<file path="src/rtl/stim_pulse_scheduler.sv">
`default_nettype none
// ============================================================================
// Module      : stim_pulse_scheduler
// Description : Tick-counted biphasic pulse scheduler (REST/ANO/IPD/CAT) that
//               drives the H-bridge channel selects and current DAC magnitude.
// Revision    : 1.0 - initial release
// ============================================================================
module stim_pulse_scheduler #(
    parameter int CNT_W = 16,
    parameter int MAG_W = 5,
    parameter int NP_W  = 8
) (
    input  logic             CLK,
    input  logic             RST,
    input  logic             START,
    input  logic             STOP,
    input  logic [CNT_W-1:0] T_REST,
    input  logic [CNT_W-1:0] T_ANO,
    input  logic [CNT_W-1:0] T_IPD,
    input  logic [CNT_W-1:0] T_CAT,
    input  logic [2:0]       CH_ANO,
    input  logic [2:0]       CH_CAT,
    input  logic             SWEEP_EN,
    input  logic             RAMP_EN,
    input  logic [MAG_W-1:0] MAG_TGT,
    input  logic [NP_W-1:0]  N_PULSES,
    output logic             EN_ST,
    output logic [MAG_W-1:0] MAG_ST,
    output logic [2:0]       ChSel_HS,
    output logic [2:0]       ChSel_LS,
    output logic             BUSY,
    output logic             DONE
);

    typedef enum logic [2:0] {
        S_IDLE = 3'd0,
        S_REST = 3'd1,
        S_ANO  = 3'd2,
        S_IPD  = 3'd3,
        S_CAT  = 3'd4
    } state_t;

    localparam logic [CNT_W-1:0] c_cnt_one = CNT_W'(1);
    localparam logic [MAG_W-1:0] c_mag_one = MAG_W'(1);
    localparam logic [NP_W-1:0]  c_np_one  = NP_W'(1);

    state_t           r_state, w_state_nxt;
    logic [CNT_W-1:0] r_timer, w_timer_nxt;
    logic [NP_W-1:0]  r_cnt, w_cnt_nxt, w_cnt_inc;
    logic [1:0]       r_idx, w_idx_nxt;
    logic             r_stop_pend, w_pend_nxt;
    logic [MAG_W-1:0] r_mag, w_mag_nxt;
    logic             w_cap, w_done_nxt, w_en_nxt, w_ramp_step;
    logic [2:0]       w_hs_nxt, w_ls_nxt, w_ano, w_cat;
    logic             r_en, r_busy, r_done;
    logic [2:0]       r_hs, r_ls;

    // Shadow copy of the configuration, frozen for the whole train
    logic [CNT_W-1:0] r_t_rest, r_t_ano, r_t_ipd, r_t_cat;
    logic [2:0]       r_ch_ano, r_ch_cat;
    logic             r_sweep, r_ramp;
    logic [MAG_W-1:0] r_mag_tgt;
    logic [NP_W-1:0]  r_n_pulses;

    // Phase timer load value: a zero duration still lasts one cycle
    function automatic logic [CNT_W-1:0] f_load(input logic [CNT_W-1:0] t);
        return (t == '0) ? '0 : t - c_cnt_one;
    endfunction

    assign w_cnt_inc   = (r_cnt == '1) ? r_cnt : r_cnt + c_np_one;
    assign w_ramp_step = !r_sweep || (r_idx == 2'd3);
    assign w_ano       = r_sweep ? {w_idx_nxt, 1'b0} : r_ch_ano;
    assign w_cat       = r_sweep ? {w_idx_nxt, 1'b1} : r_ch_cat;

    always_comb begin
        w_state_nxt = r_state;
        w_timer_nxt = (r_timer == '0) ? r_timer : r_timer - c_cnt_one;
        w_cnt_nxt   = r_cnt;
        w_idx_nxt   = r_idx;
        w_pend_nxt  = r_stop_pend;
        w_mag_nxt   = r_mag;
        w_cap       = 1'b0;
        w_done_nxt  = 1'b0;
        w_en_nxt    = 1'b0;
        w_hs_nxt    = 3'd0;
        w_ls_nxt    = 3'd0;

        case (r_state)
            S_IDLE: begin
                if (START && !STOP) begin
                    w_state_nxt = S_REST;
                    w_timer_nxt = f_load(T_REST);
                    w_cnt_nxt   = '0;
                    w_idx_nxt   = 2'd0;
                    w_pend_nxt  = 1'b0;
                    w_mag_nxt   = RAMP_EN ? c_mag_one : MAG_TGT;
                    w_cap       = 1'b1;
                end
            end
            S_REST: begin
                if (STOP) begin
                    w_state_nxt = S_IDLE;
                    w_timer_nxt = '0;
                    w_done_nxt  = 1'b1;
                end else if (r_timer == '0) begin
                    w_state_nxt = S_ANO;
                    w_timer_nxt = f_load(r_t_ano);
                end
            end
            S_ANO: begin
                if (STOP) w_pend_nxt = 1'b1;
                if (r_timer == '0) begin
                    w_state_nxt = S_IPD;
                    w_timer_nxt = f_load(r_t_ipd);
                end
            end
            S_IPD: begin
                if (STOP) w_pend_nxt = 1'b1;
                if (r_timer == '0) begin
                    w_state_nxt = S_CAT;
                    w_timer_nxt = f_load(r_t_cat);
                end
            end
            S_CAT: begin
                if (STOP) w_pend_nxt = 1'b1;
                if (r_timer == '0) begin
                    w_cnt_nxt = w_cnt_inc;
                    if (r_sweep) w_idx_nxt = r_idx + 2'd1;
                    if (r_ramp && w_ramp_step && (r_mag < r_mag_tgt))
                        w_mag_nxt = r_mag + c_mag_one;
                    // A STOP arriving on the final CAT cycle also ends the train
                    if (r_stop_pend || STOP ||
                        ((r_n_pulses != '0) && (w_cnt_inc == r_n_pulses))) begin
                        w_state_nxt = S_IDLE;
                        w_timer_nxt = '0;
                        w_done_nxt  = 1'b1;
                        w_pend_nxt  = 1'b0;
                    end else begin
                        w_state_nxt = S_REST;
                        w_timer_nxt = f_load(r_t_rest);
                    end
                end
            end
            default: begin
                w_state_nxt = S_IDLE;
                w_timer_nxt = '0;
            end
        endcase

        case (w_state_nxt)
            S_ANO: begin
                w_en_nxt = 1'b1;
                w_hs_nxt = w_ano;
                w_ls_nxt = w_cat;
            end
            S_IPD: begin
                w_hs_nxt = w_ano;
                w_ls_nxt = w_cat;
            end
            S_CAT: begin
                w_en_nxt = 1'b1;
                w_hs_nxt = w_cat;
                w_ls_nxt = w_ano;
            end
            default: ;
        endcase
    end

    always_ff @(posedge CLK or posedge RST) begin
        if (RST) begin
            r_state     <= S_IDLE;
            r_timer     <= '0;
            r_cnt       <= '0;
            r_idx       <= 2'd0;
            r_stop_pend <= 1'b0;
            r_mag       <= '0;
            r_en        <= 1'b0;
            r_hs        <= 3'd0;
            r_ls        <= 3'd0;
            r_busy      <= 1'b0;
            r_done      <= 1'b0;
            r_t_rest    <= '0;
            r_t_ano     <= '0;
            r_t_ipd     <= '0;
            r_t_cat     <= '0;
            r_ch_ano    <= 3'd0;
            r_ch_cat    <= 3'd0;
            r_sweep     <= 1'b0;
            r_ramp      <= 1'b0;
            r_mag_tgt   <= '0;
            r_n_pulses  <= '0;
        end else begin
            r_state     <= w_state_nxt;
            r_timer     <= w_timer_nxt;
            r_cnt       <= w_cnt_nxt;
            r_idx       <= w_idx_nxt;
            r_stop_pend <= w_pend_nxt;
            r_mag       <= w_mag_nxt;
            r_en        <= w_en_nxt;
            r_hs        <= w_hs_nxt;
            r_ls        <= w_ls_nxt;
            r_busy      <= (w_state_nxt != S_IDLE);
            r_done      <= w_done_nxt;
            if (w_cap) begin
                r_t_rest   <= T_REST;
                r_t_ano    <= T_ANO;
                r_t_ipd    <= T_IPD;
                r_t_cat    <= T_CAT;
                r_ch_ano   <= CH_ANO;
                r_ch_cat   <= CH_CAT;
                r_sweep    <= SWEEP_EN;
                r_ramp     <= RAMP_EN;
                r_mag_tgt  <= MAG_TGT;
                r_n_pulses <= N_PULSES;
            end
        end
    end

    assign EN_ST    = r_en;
    assign MAG_ST   = r_mag;
    assign ChSel_HS = r_hs;
    assign ChSel_LS = r_ls;
    assign BUSY     = r_busy;
    assign DONE     = r_done;

endmodule
`default_nettype wire

</file>
<file path="config.mk">
export PLATFORM = asap7
export DESIGN_NAME = stim_pulse_scheduler
export DESIGN_NICKNAME = d
export VERILOG_FILES = /design/src/rtl/stim_pulse_scheduler.sv
export SDC_FILE = /design/constraint.sdc
export NUM_CORES = 1
export LEC_CHECK = 0
export ABC_AREA = 1
export BUFFER_PORTS_ARGS = -buffer_cell BUFx2_ASAP7_75t_R
export CAP_MARGIN = 25
export CORE_UTILIZATION = 66
export CORNER = BC
export CTS_BUF_LIST = BUFx2_ASAP7_75t_R BUFx4_ASAP7_75t_R BUFx8_ASAP7_75t_R
export CTS_CLUSTER_DIAMETER = 30
export DETAILED_ROUTE_END_ITERATION = 7
export GPL_ROUTABILITY_DRIVEN = 0
export GPL_TIMING_DRIVEN = 0
export PLACE_DENSITY_LB_ADDON = 0.15
export SYNTH_ARGS = -nofsm -noshare
export SYNTH_HDL_FRONTEND = slang
export SYNTH_SLANG_ARGS = --single-unit
</file>
<file path="constraint.sdc">
# times in ps, capacitances in fF
create_clock -name CLK -period 511 [get_ports CLK]
set_input_delay 0 -clock CLK [delete_from_list [all_inputs] [get_ports CLK]]
set_output_delay 0 -clock CLK [all_outputs]
set_load 1 [all_outputs]
</file>
==> results of run 1 <==
## state kept, by name, indices dropped and copies added (netlist names), 5 cells and up
name / cells
MAG_ST: 5
r_cnt: 8
r_mag_tgt: 5
r_n_pulses: 8
r_t_ano: 16
r_t_cat: 16
r_t_ipd: 16
r_t_rest: 16
r_timer: 16
## cell usage after synthesis, types with 2 or more instances
cell type	n
OAI22x1	5
OA21x2	25
OR4x1	6
BUFx4f	2
NOR3x1	14
XNOR2x2	26
BUFx6f	2
AND2x2	31
OA211x2	5
NAND3x1	10
NOR2x2	9
DFFASRHQNx1	129
AO32x1	6
INVx1	110
OR2x2	7
AO22x1	7
NAND2x2	7
OAI21x1	73
INVx4	2
AND4x1	11
AOI22x1	6
AND3x1	32
XOR2x2	29
BUFx2	33
NAND3x2	2
INVx2	3
OR3x1	2
NOR2x1	170
AO21x1	107
NAND2x1	79
AOI21x1	60
## power by group
group,internal (uW),leakage (uW),switching [uW]
sequential,423,0.0144,119
combinational,408,0.0798,465
clock,169,0.00366,193
## how the worst max path moves through the flow
| stage | slack, ps | endpoint |
|---|---|---|
| after CTS | 220 | r_timer[6] |
| final | 196 | MAG_ST[3] |
| after global routing | 196 | MAG_ST[3] |
| after global placement | 196 | r_t_ano[2] |
| after floorplan | 257 | r_timer[6] |
| after detailed placement | 228 | r_timer[6] |
## cell type report
type                    instances  area, um^2  area share, %
plain buffers                  39        3.28           1.77
flip-flops and latches        129        48.9           26.4
clock buffers                  17        2.90           1.57
repair buffers                489        36.1           19.5
tie cells                     129        5.64           3.04
clock inverters                15        2.32           1.25
well taps                     104        3.03           1.64
inverters                     116        5.26           2.84
multi-input cells             737        77.9           42.0
## per-layer routing
layer / wire length (um) / share of wire [%]
M7: 4 / 0.083
M5: 320 / 6.6
M3: 2470 / 51
M6: 9 / 0.19
M2: 1160 / 24
M4: 847 / 18
## what timing repair did
action                                  CTS  global route
endpoints found under the setup margin    0             0
resized for setup                         0             0
hold buffers                            279           106
hold endpoints to repair                240            74
## layout by cell type (no fill, tap or decap), types with 10 or more instances in the layout
cell type | netlist | routed
AOI21x1 | 60 | 60
BUFx8 | 0 | 16
AND2x2 | 31 | 31
AND3x1 | 32 | 32
DFFASRHQNx1 | 129 | 129
XNOR2x2 | 26 | 26
AO21x1 | 107 | 107
NAND3x1 | 10 | 10
NAND2x1 | 79 | 79
OA21x2 | 25 | 25
NOR3x1 | 14 | 14
AND4x1 | 11 | 11
INVx1 | 110 | 109
OAI21x1 | 73 | 73
BUFx2 | 33 | 520
TIEHIx1 | 1 | 129
XOR2x2 | 29 | 29
NOR2x1 | 170 | 170
## through the flow
| step | area [um^2] | hold slack (ps) | cells |
|---|---|---|---|
| floorplan | 141 | 1.64 | 1150 |
| global placement | 151 | 14.7 | 1356 |
| detailed placement | 152 | 14.6 | 1358 |
| CTS | 178 | -16.1 | 1669 |
| global route | 185 | -1.27 | 1775 |
| finish | 185 | -1.60 | 1775 |
## cell families after synthesis
logic type,share of synthesized area [%]
and+or+nand+nor,27.5
adders and majority gates,0.0970
other,0.0323
AOI/OAI and AO/OA,23.4
DFF,36.1
buffers and inverters,6.29
xor gates and xnor gates,6.52
## worst register-to-register path: stages (launching register included)
cell,delay (ps)
DFFASRHQNx1,56
AND2x2,27
NAND2x1,21
NOR2x1,40
INVx1,28
OA21x2,20
BUFx2,24
INVx3,18
NAND2x2,31
NOR2x1,21
AOI21x1,13
==> reports/metrics.csv, run 1 <==
metric,value,unit
status,"finished, violations left",
violations,negative hold slack,
nNetsFinal,1747,
critPathArrivalTime,361,ps
track_usage,17.5,%
antenna_left,0,
slowest_stage,DFFASRHQNx1,
fillers,489,
critPathKind,flip-flop to flip-flop,
dr.pass1.iters,6,
setup_slack,196,ps
synth.top_cells.by_area,"DFFASRHQNx1 36%, NOR2x1 11%, AO21x1 6.9%",
worstMarginPinSlew,107,ps
fmax,3180,MHz
reg2reg_depth,10,
p_total,1780,uW
worstSkewPairLatency,64,ps
drive_gt1_share,42.7,%
reg2reg_setup_slack,196,ps
worstPathRequired,557,ps
slew-limit-headroom,66.5,%
critPathLaunchType,flip-flop,
chipWidth,16.3,um
grt_pass1_wl,5900,um
die_area,266,um^2
synthCells,1022,
grtUsagem2,36.7,%
timing_hold_violations_final,5,
hold_depth,6,
regToRegStartpoint,r_state[1],
maxCapViolCount,0,
path_clk_slew,15,ps
die_h,16.3,um
hold_start,T_CAT[14],
end_kind,flip-flop,
grt_pass1_vias,11362,
path_buf_inv,3,
postCtsSetupRepairBufs,0,
busiest_layer,M3,
grt_use_m4,4.19,%
synthDominantCellAreaShare,36.1,%
critPathMostFrequentCell,NOR2x1,
diodes,0,
synthArstFlopShare,100,%
hpwl,2170,um
finalSetupTns,0,ps
p_leak,0.0979,uW
placementRows,52,
crit_path_start,r_state[1],
cts_root_buf,BUFx4,
ys_types,43,
path_depth,10,
critPathTopFamily,simple AND/OR/NAND/NOR gates,
grt_max_degree,59,
fin_skew,8.31,ps
rsz0062_at_grt,no,
power_density,9590,nW/um^2
synth_top_cell_by_area,DFFASRHQNx1,
syn_avg_cell_area,0.132,um^2
fin_util,92.6,%
ys_seq_elements,129,
vias_per_cell,7.78,
period_minus_slack,315,ps
initial_core_util,67.6,%
cts_sinks,129,
worstPathMaxFanout,10,
htreeDepth,4,
setup-violations-final,0,
core,200,um^2
syn-cell-area,135,um^2
synth-main-ff-cell,DFFASRHQNx1,
cts_tree,built,
min_to,r_t_cat[14],
grtUsagem3,40.0,%
wire_per_inst,2.71,um
io_pins,103,
slowest_delay,56,ps
drc,0,
wirelength,4820,um
syn_to_final_growth,37.0,%
holdWs,-1.60,ps
ys_warn_count,1,
fin_crit_sh,61.6,%
io_buffers,102,
num_vias,13803,
vdd_ir_drop_max,4.30,mV
grt_remaining_overflow,0,
synth_seq_area_share,36.1,%
cts_max_path_buffers,2,
cts_buffers,17,
maxSlewViolCount,0,
initialDrtViolationCount,383,
min_path_type,primary input to flip-flop,
dp_slack,228,ps
crit_chain,AND2x2 > NAND2x1 > NOR2x1 > INVx1 > OA21x2 > BUFx2 > INVx3 > NAND2x2 > NOR2x1 > AOI21x1,
r2r-end,MAG_ST[3],
Power figures use the tool's default switching activity.
==> inputs of run 2 (changes only) <==
CORE_UTILIZATION = 62   (was 66)
clock period = 326 ps   (was 511 ps; I/O delays follow)
==> run 2 against run 1 <==
Compared with the run above: total power increased by 55%; combinational power grew 52%; die area is 5.7% higher; clock-buffer cell count stayed put; wire length shrank 15%; sequential share of layout area is 0.36 points lower; the flow still finishes with violations (negative hold slack); first-iteration DRC count shrank 20%; clock skew decreased by 2.7 ps; final area increased by 1.4%; largest power group unchanged; register-to-register slack worse by 170 ps; cell count rose by 1.5%; setup slack got worse by 170 ps.
==> reports/metrics.csv, run 2 (synthesized netlist as in run 1, its figures left out) <==
metric,value,unit
fin_crit_sh,93.2,%
critPathKind,flip-flop to flip-flop,
p_sw_share,42.7,%
worstSkewPairLatency,61,ps
die_h,16.8,um
vdd_ir_drop_max,6.97,mV
cts_hold_buf,280,
critPathArrivalTime,348,ps
cts_resized,0,
hpwl,2150,um
period_minus_slack,304,ps
slowest_delay,59,ps
critPathLaunchType,flip-flop,
comb_power_share,48.1,%
holdWs,-0.288,ps
worstMarginPinSlew,104,ps
setup-violations-final,0,
vias_per_cell,7.10,
core,215,um^2
cts_tree,built,
grt_pass1_wl,5390,um
diodes,0,
placementRows,54,
die_area,281,um^2
antenna_left,0,
fin_util,87.4,%
chipWidth,16.8,um
violations,negative hold slack,
p_leak,0.0991,uW
worstPathRequired,370,ps
fin_skew,5.63,ps
timing_hold_violations_final,1,
grt_max_degree,51,
nNetsFinal,1769,
cts_sinks,129,
htreeDepth,4,
num_vias,12782,
critPathTopFamily,simple AND/OR/NAND/NOR gates,
fmax,3290,MHz
p_int,1580,uW
cts_root_buf,BUFx4,
track_usage,14.9,%
slew-limit-headroom,67.6,%
wire_per_inst,2.27,um
maxCapViolCount,0,
io_buffers,102,
wirelength,4090,um
worstPathMaxFanout,10,
end_kind,flip-flop,
crit_chain,NAND2x1 > NOR2x1 > NAND2x1 > NOR2x1 > AOI21x1 > BUFx2 > OAI21x1 > AOI21x1 > AOI21x1 > NAND2x1 > NOR2x1 > OAI21x1,
syn_to_final_growth,38.9,%
initial_core_util,63.0,%
status,"finished, violations left",
finalSetupTns,0,ps
maxSlewViolCount,0,
switchingPower,1180,uW
postCtsSetupRepairBufs,0,
sequentialPowerShare,30.5,%
power_density,14700,nW/um^2
rsz0062_at_grt,no,
grt_pass1_vias,10676,
grt_remaining_overflow,0,
cts_max_path_buffers,2,
cts_buffers,17,
clockPowerShare,21.4,%
dr.pass1.iters,4,
drc,0,
initialDrtViolationCount,306,
path_buf_inv,1,
drive_gt1_share,43.4,%
slowest_stage,DFFASRHQNx1,
final_common_cell,BUFx2,
min_path_type,primary input to flip-flop,
final_cell_mix,"542 x BUFx2, 170 x NOR2x1, 129 x DFFASRHQNx1, 129 x TIEHIx1, 109 x INVx1",
io_pins,103,
path_clk_slew,18,ps
[run 2: cell count changes in the layout (fill, tap and decap cells not counted)]
cell | before | now
BUFx2 | 520 | 542
CKINVDCx6p67 | 2 | 6
INVx3 | 5 | 3
CKINVDCx5p33 | 2 | 1
INVx2 | 4 | 3
[run 2: worst paths after layout]
kind	slack, ps	cells past startpoint	startpoint	to
worst max-delay path	22	12	r_t_ipd[0]	r_timer[6]
worst min-delay path	-0.3	6	N_PULSES[4]	r_n_pulses[4]
worst max register to register	22	12	r_t_ipd[0]	r_timer[6]
worst min register to register	41	1	MAG_ST[4]	MAG_ST[4]
max in group asynchronous	269	7	RST	ChSel_HS[2]
min in group asynchronous	4	7	RST	r_cnt[2]
[run 2: tightest hold or removal path, cell delays in order]
cell and delay, ps:
BUFx2 11, BUFx2 12, BUFx2 12, BUFx2 12
AO21x1 14, BUFx2 13
[run 2: cell type report]
type / instances / area (um^2)
Tie cell: 129 / 5.64
Clock inverter: 15 / 3.19
Inverter: 116 / 5.26
Buffer: 39 / 3.28
Clock buffer: 17 / 2.90
Tap cell: 108 / 3.15
Sequential cell: 129 / 48.9
Fill cell: 774 / 27.0
Multi-Input combinational cell: 737 / 77.9
Timing Repair Buffer: 511 / 37.7
[run 2: power by group through the flow]
stage / sequential [uW] / combinational (uW) / clock, uW
after floorplan: 820 / 972 / 0
after global placement: 841 / 1080 / 0
after detailed placement: 836 / 1090 / 0
after CTS: 826 / 1240 / 578
after global routing: 845 / 1370 / 602
final: 839 / 1330 / 589
[run 2: per-stage QoR]
stage	hold WS (ps)	instance area, um^2	std cells	setup slack, ps	power, uW
6_report	-0.288	188	1801	22.3	2750
3_5_place_dp	14.8	152	1362	42.2	1930
3_3_place_gp	14.7	152	1360	3.98	1920
5_1_grt	-0.904	188	1801	16.4	2810
2_1_floorplan	1.64	141	1150	72.3	1790
4_1_cts	-15.3	179	1674	36.5	2650
[run 2: layer usage]
metal / share of wire [%] / routed length (um) / track usage, % / vias up
M1: - / - / - / 4543
M2: 29 / 1180 / 33.4 / 6667
M3: 53 / 2160 / 32.1 / 1404
M4: 15 / 616 / 4.24 / 162
M5: 3.3 / 134 / 2.59 / 4
M6: 0 / 0 / 0 / 2
M7: 0.098 / 4 / 0 / -
==> inputs of run 3 (changes only) <==
PLACE_DENSITY_LB_ADDON = 0.2   (was 0.15)
==> run 3 against run 2 <==
Compared with the run above: the run still ends with negative hold slack unresolved; critical path depth down 2; fmax is 0.21% higher; worst hold slack worse by 3.8 ps; total power fell by 0.14%; highest routed layer unchanged.
==> reports/metrics.csv, run 3 (synthesized netlist as in run 1, its figures left out) <==
metric,value,unit
status,"finished, violations left",
violations,negative hold slack,
chipWidth,16.8,um
path_depth,10,
wirelength,4210,um
cts_buffers,17,
highest_layer,M7,
grt_max_degree,65,
power_density,14600,nW/um^2
p_leak,0.0993,uW
fillers,728,
fmax,3300,MHz
critPathMostFrequentCell,NOR2x1,
critPathTopFamily,simple AND/OR/NAND/NOR gates,
setup-violations-final,0,
maxSlewViolCount,0,
die_area,281,um^2
initial_core_util,63.0,%
track_usage,14.8,%
io_pins,103,
fin_skew,9.02,ps
multiInputGateArea,77.9,um^2
wl_m3,2230,um
die_h,16.8,um
worstSkewPairLatency,64,ps
holdWs,-4.09,ps
syn_to_final_growth,39.0,%
fin_crit_sh,93.0,%
final_common_cell,BUFx2,
placementRows,54,
finalSetupTns,0,ps
cts_tree,built,
hpwl,2130,um
ff_latch_area,48.9,um^2
worstPathMaxFanout,10,
drive_gt1_share,43.6,%
critPathArrivalTime,350,ps
worstPathRequired,373,ps
p_total,2750,uW
routed-wl-m4,635,um
grt_pass1_vias,10819,
nNetsFinal,1776,
maxCapViolCount,0,
wire_per_inst,2.33,um
slowest_delay,57,ps
drc,0,
cts_sinks,129,
reg2reg_depth,10,
slew-limit-headroom,66.8,%
core,215,um^2
final_cell_mix,"549 x BUFx2, 170 x NOR2x1, 129 x DFFASRHQNx1, 129 x TIEHIx1, 109 x INVx1",
initialDrtViolationCount,292,
setup_slack,22.9,ps
grt_remaining_overflow,0,
diodes,0,
vdd_ir_drop_max,6.00,mV
slowest_stage,DFFASRHQNx1,
path_buf_inv,3,
drt-m2-wl,1160,um
io_buffers,102,
antenna_left,0,
worstMarginPinSlew,106,ps
dpl_cell_area,152,um^2
min_path_type,primary input to asynchronous set/reset pin,
dr.pass1.iters,4,
cts_root_buf,BUFx4,
timing_hold_violations_final,2,
dp_slack,40.2,ps
grt_pass1_wl,5380,um
path_clk_slew,16,ps
num_vias,13071,
critPathLaunchType,flip-flop,
rsz0062_at_grt,no,
stdcell_area,188,um^2
vias_per_cell,7.23,
critPathKind,flip-flop to flip-flop,
cts_max_path_buffers,2,
crit_chain,AND2x2 > NAND2x1 > NOR2x1 > INVx1 > OA21x2 > BUFx2 > INVx3 > NAND2x2 > NOR2x1 > AOI21x1,
cts_resized,0,
end_kind,flip-flop,
htreeDepth,4,
period_minus_slack,303,ps
## run 3: power breakdown
group / switching [uW] / internal (uW)
Clock: 301 / 278
Combinational: 686 / 644
Sequential: 179 / 663
Total: 1170 / 1580
## run 3: area by class of cell
cell class / instances / share of cell area [%]
flip-flops and latches: 129 / 26.0
clock buffers: 18 / 1.64
well taps: 108 / 1.67
tie cells: 129 / 3.00
repair buffers: 518 / 20.3
clock inverters: 14 / 1.43
plain buffers: 39 / 1.74
multi-input cells: 737 / 41.4
inverters: 116 / 2.80
## run 3: worst paths after layout
path / from / endpoint / slack (ps)
worst max-delay path: r_state[1] / MAG_ST[1] / 23
worst min-delay path: RST / r_cnt[0] / -4
worst max register to register: r_state[1] / MAG_ST[1] / 23
worst min register to register: r_cnt[5] / r_cnt[5] / 43
max in group asynchronous: RST / r_t_ipd[9] / 241
min in group CLK: T_IPD[8] / r_t_ipd[8] / 0.5
## run 3: per-stage QoR
stage               util (%)  cells
finish                  87.5   1808
global route            87.5   1808
CTS                     83.0   1674
detailed placement      70.8   1362
global placement        70.5   1360
floorplan                  -   1150
## run 3: per-layer routing
layer	global-route usage [%]	up-vias
M2	32.1	6782
M1	-	4557
M5	2.81	2
M3	33.1	1546
M7	0	-
M6	0	2
M4	3.60	182
## run 3: repair_timing
item | CTS | global route
hold buffers | 280 | 134
endpoints found under the setup margin | 0 | 0
setup buffers | 0 | 0
hold endpoints to repair | 176 | 78
## run 3: worst register-to-register path, stage by stage, from the launching register on
cell,delay [ps]
DFFASRHQNx1,57
AND2x2,27
NAND2x1,18
NOR2x1,36
INVx1,27
OA21x2,20
BUFx2,25
INVx3,19
NAND2x2,30
NOR2x1,17
AOI21x1,12
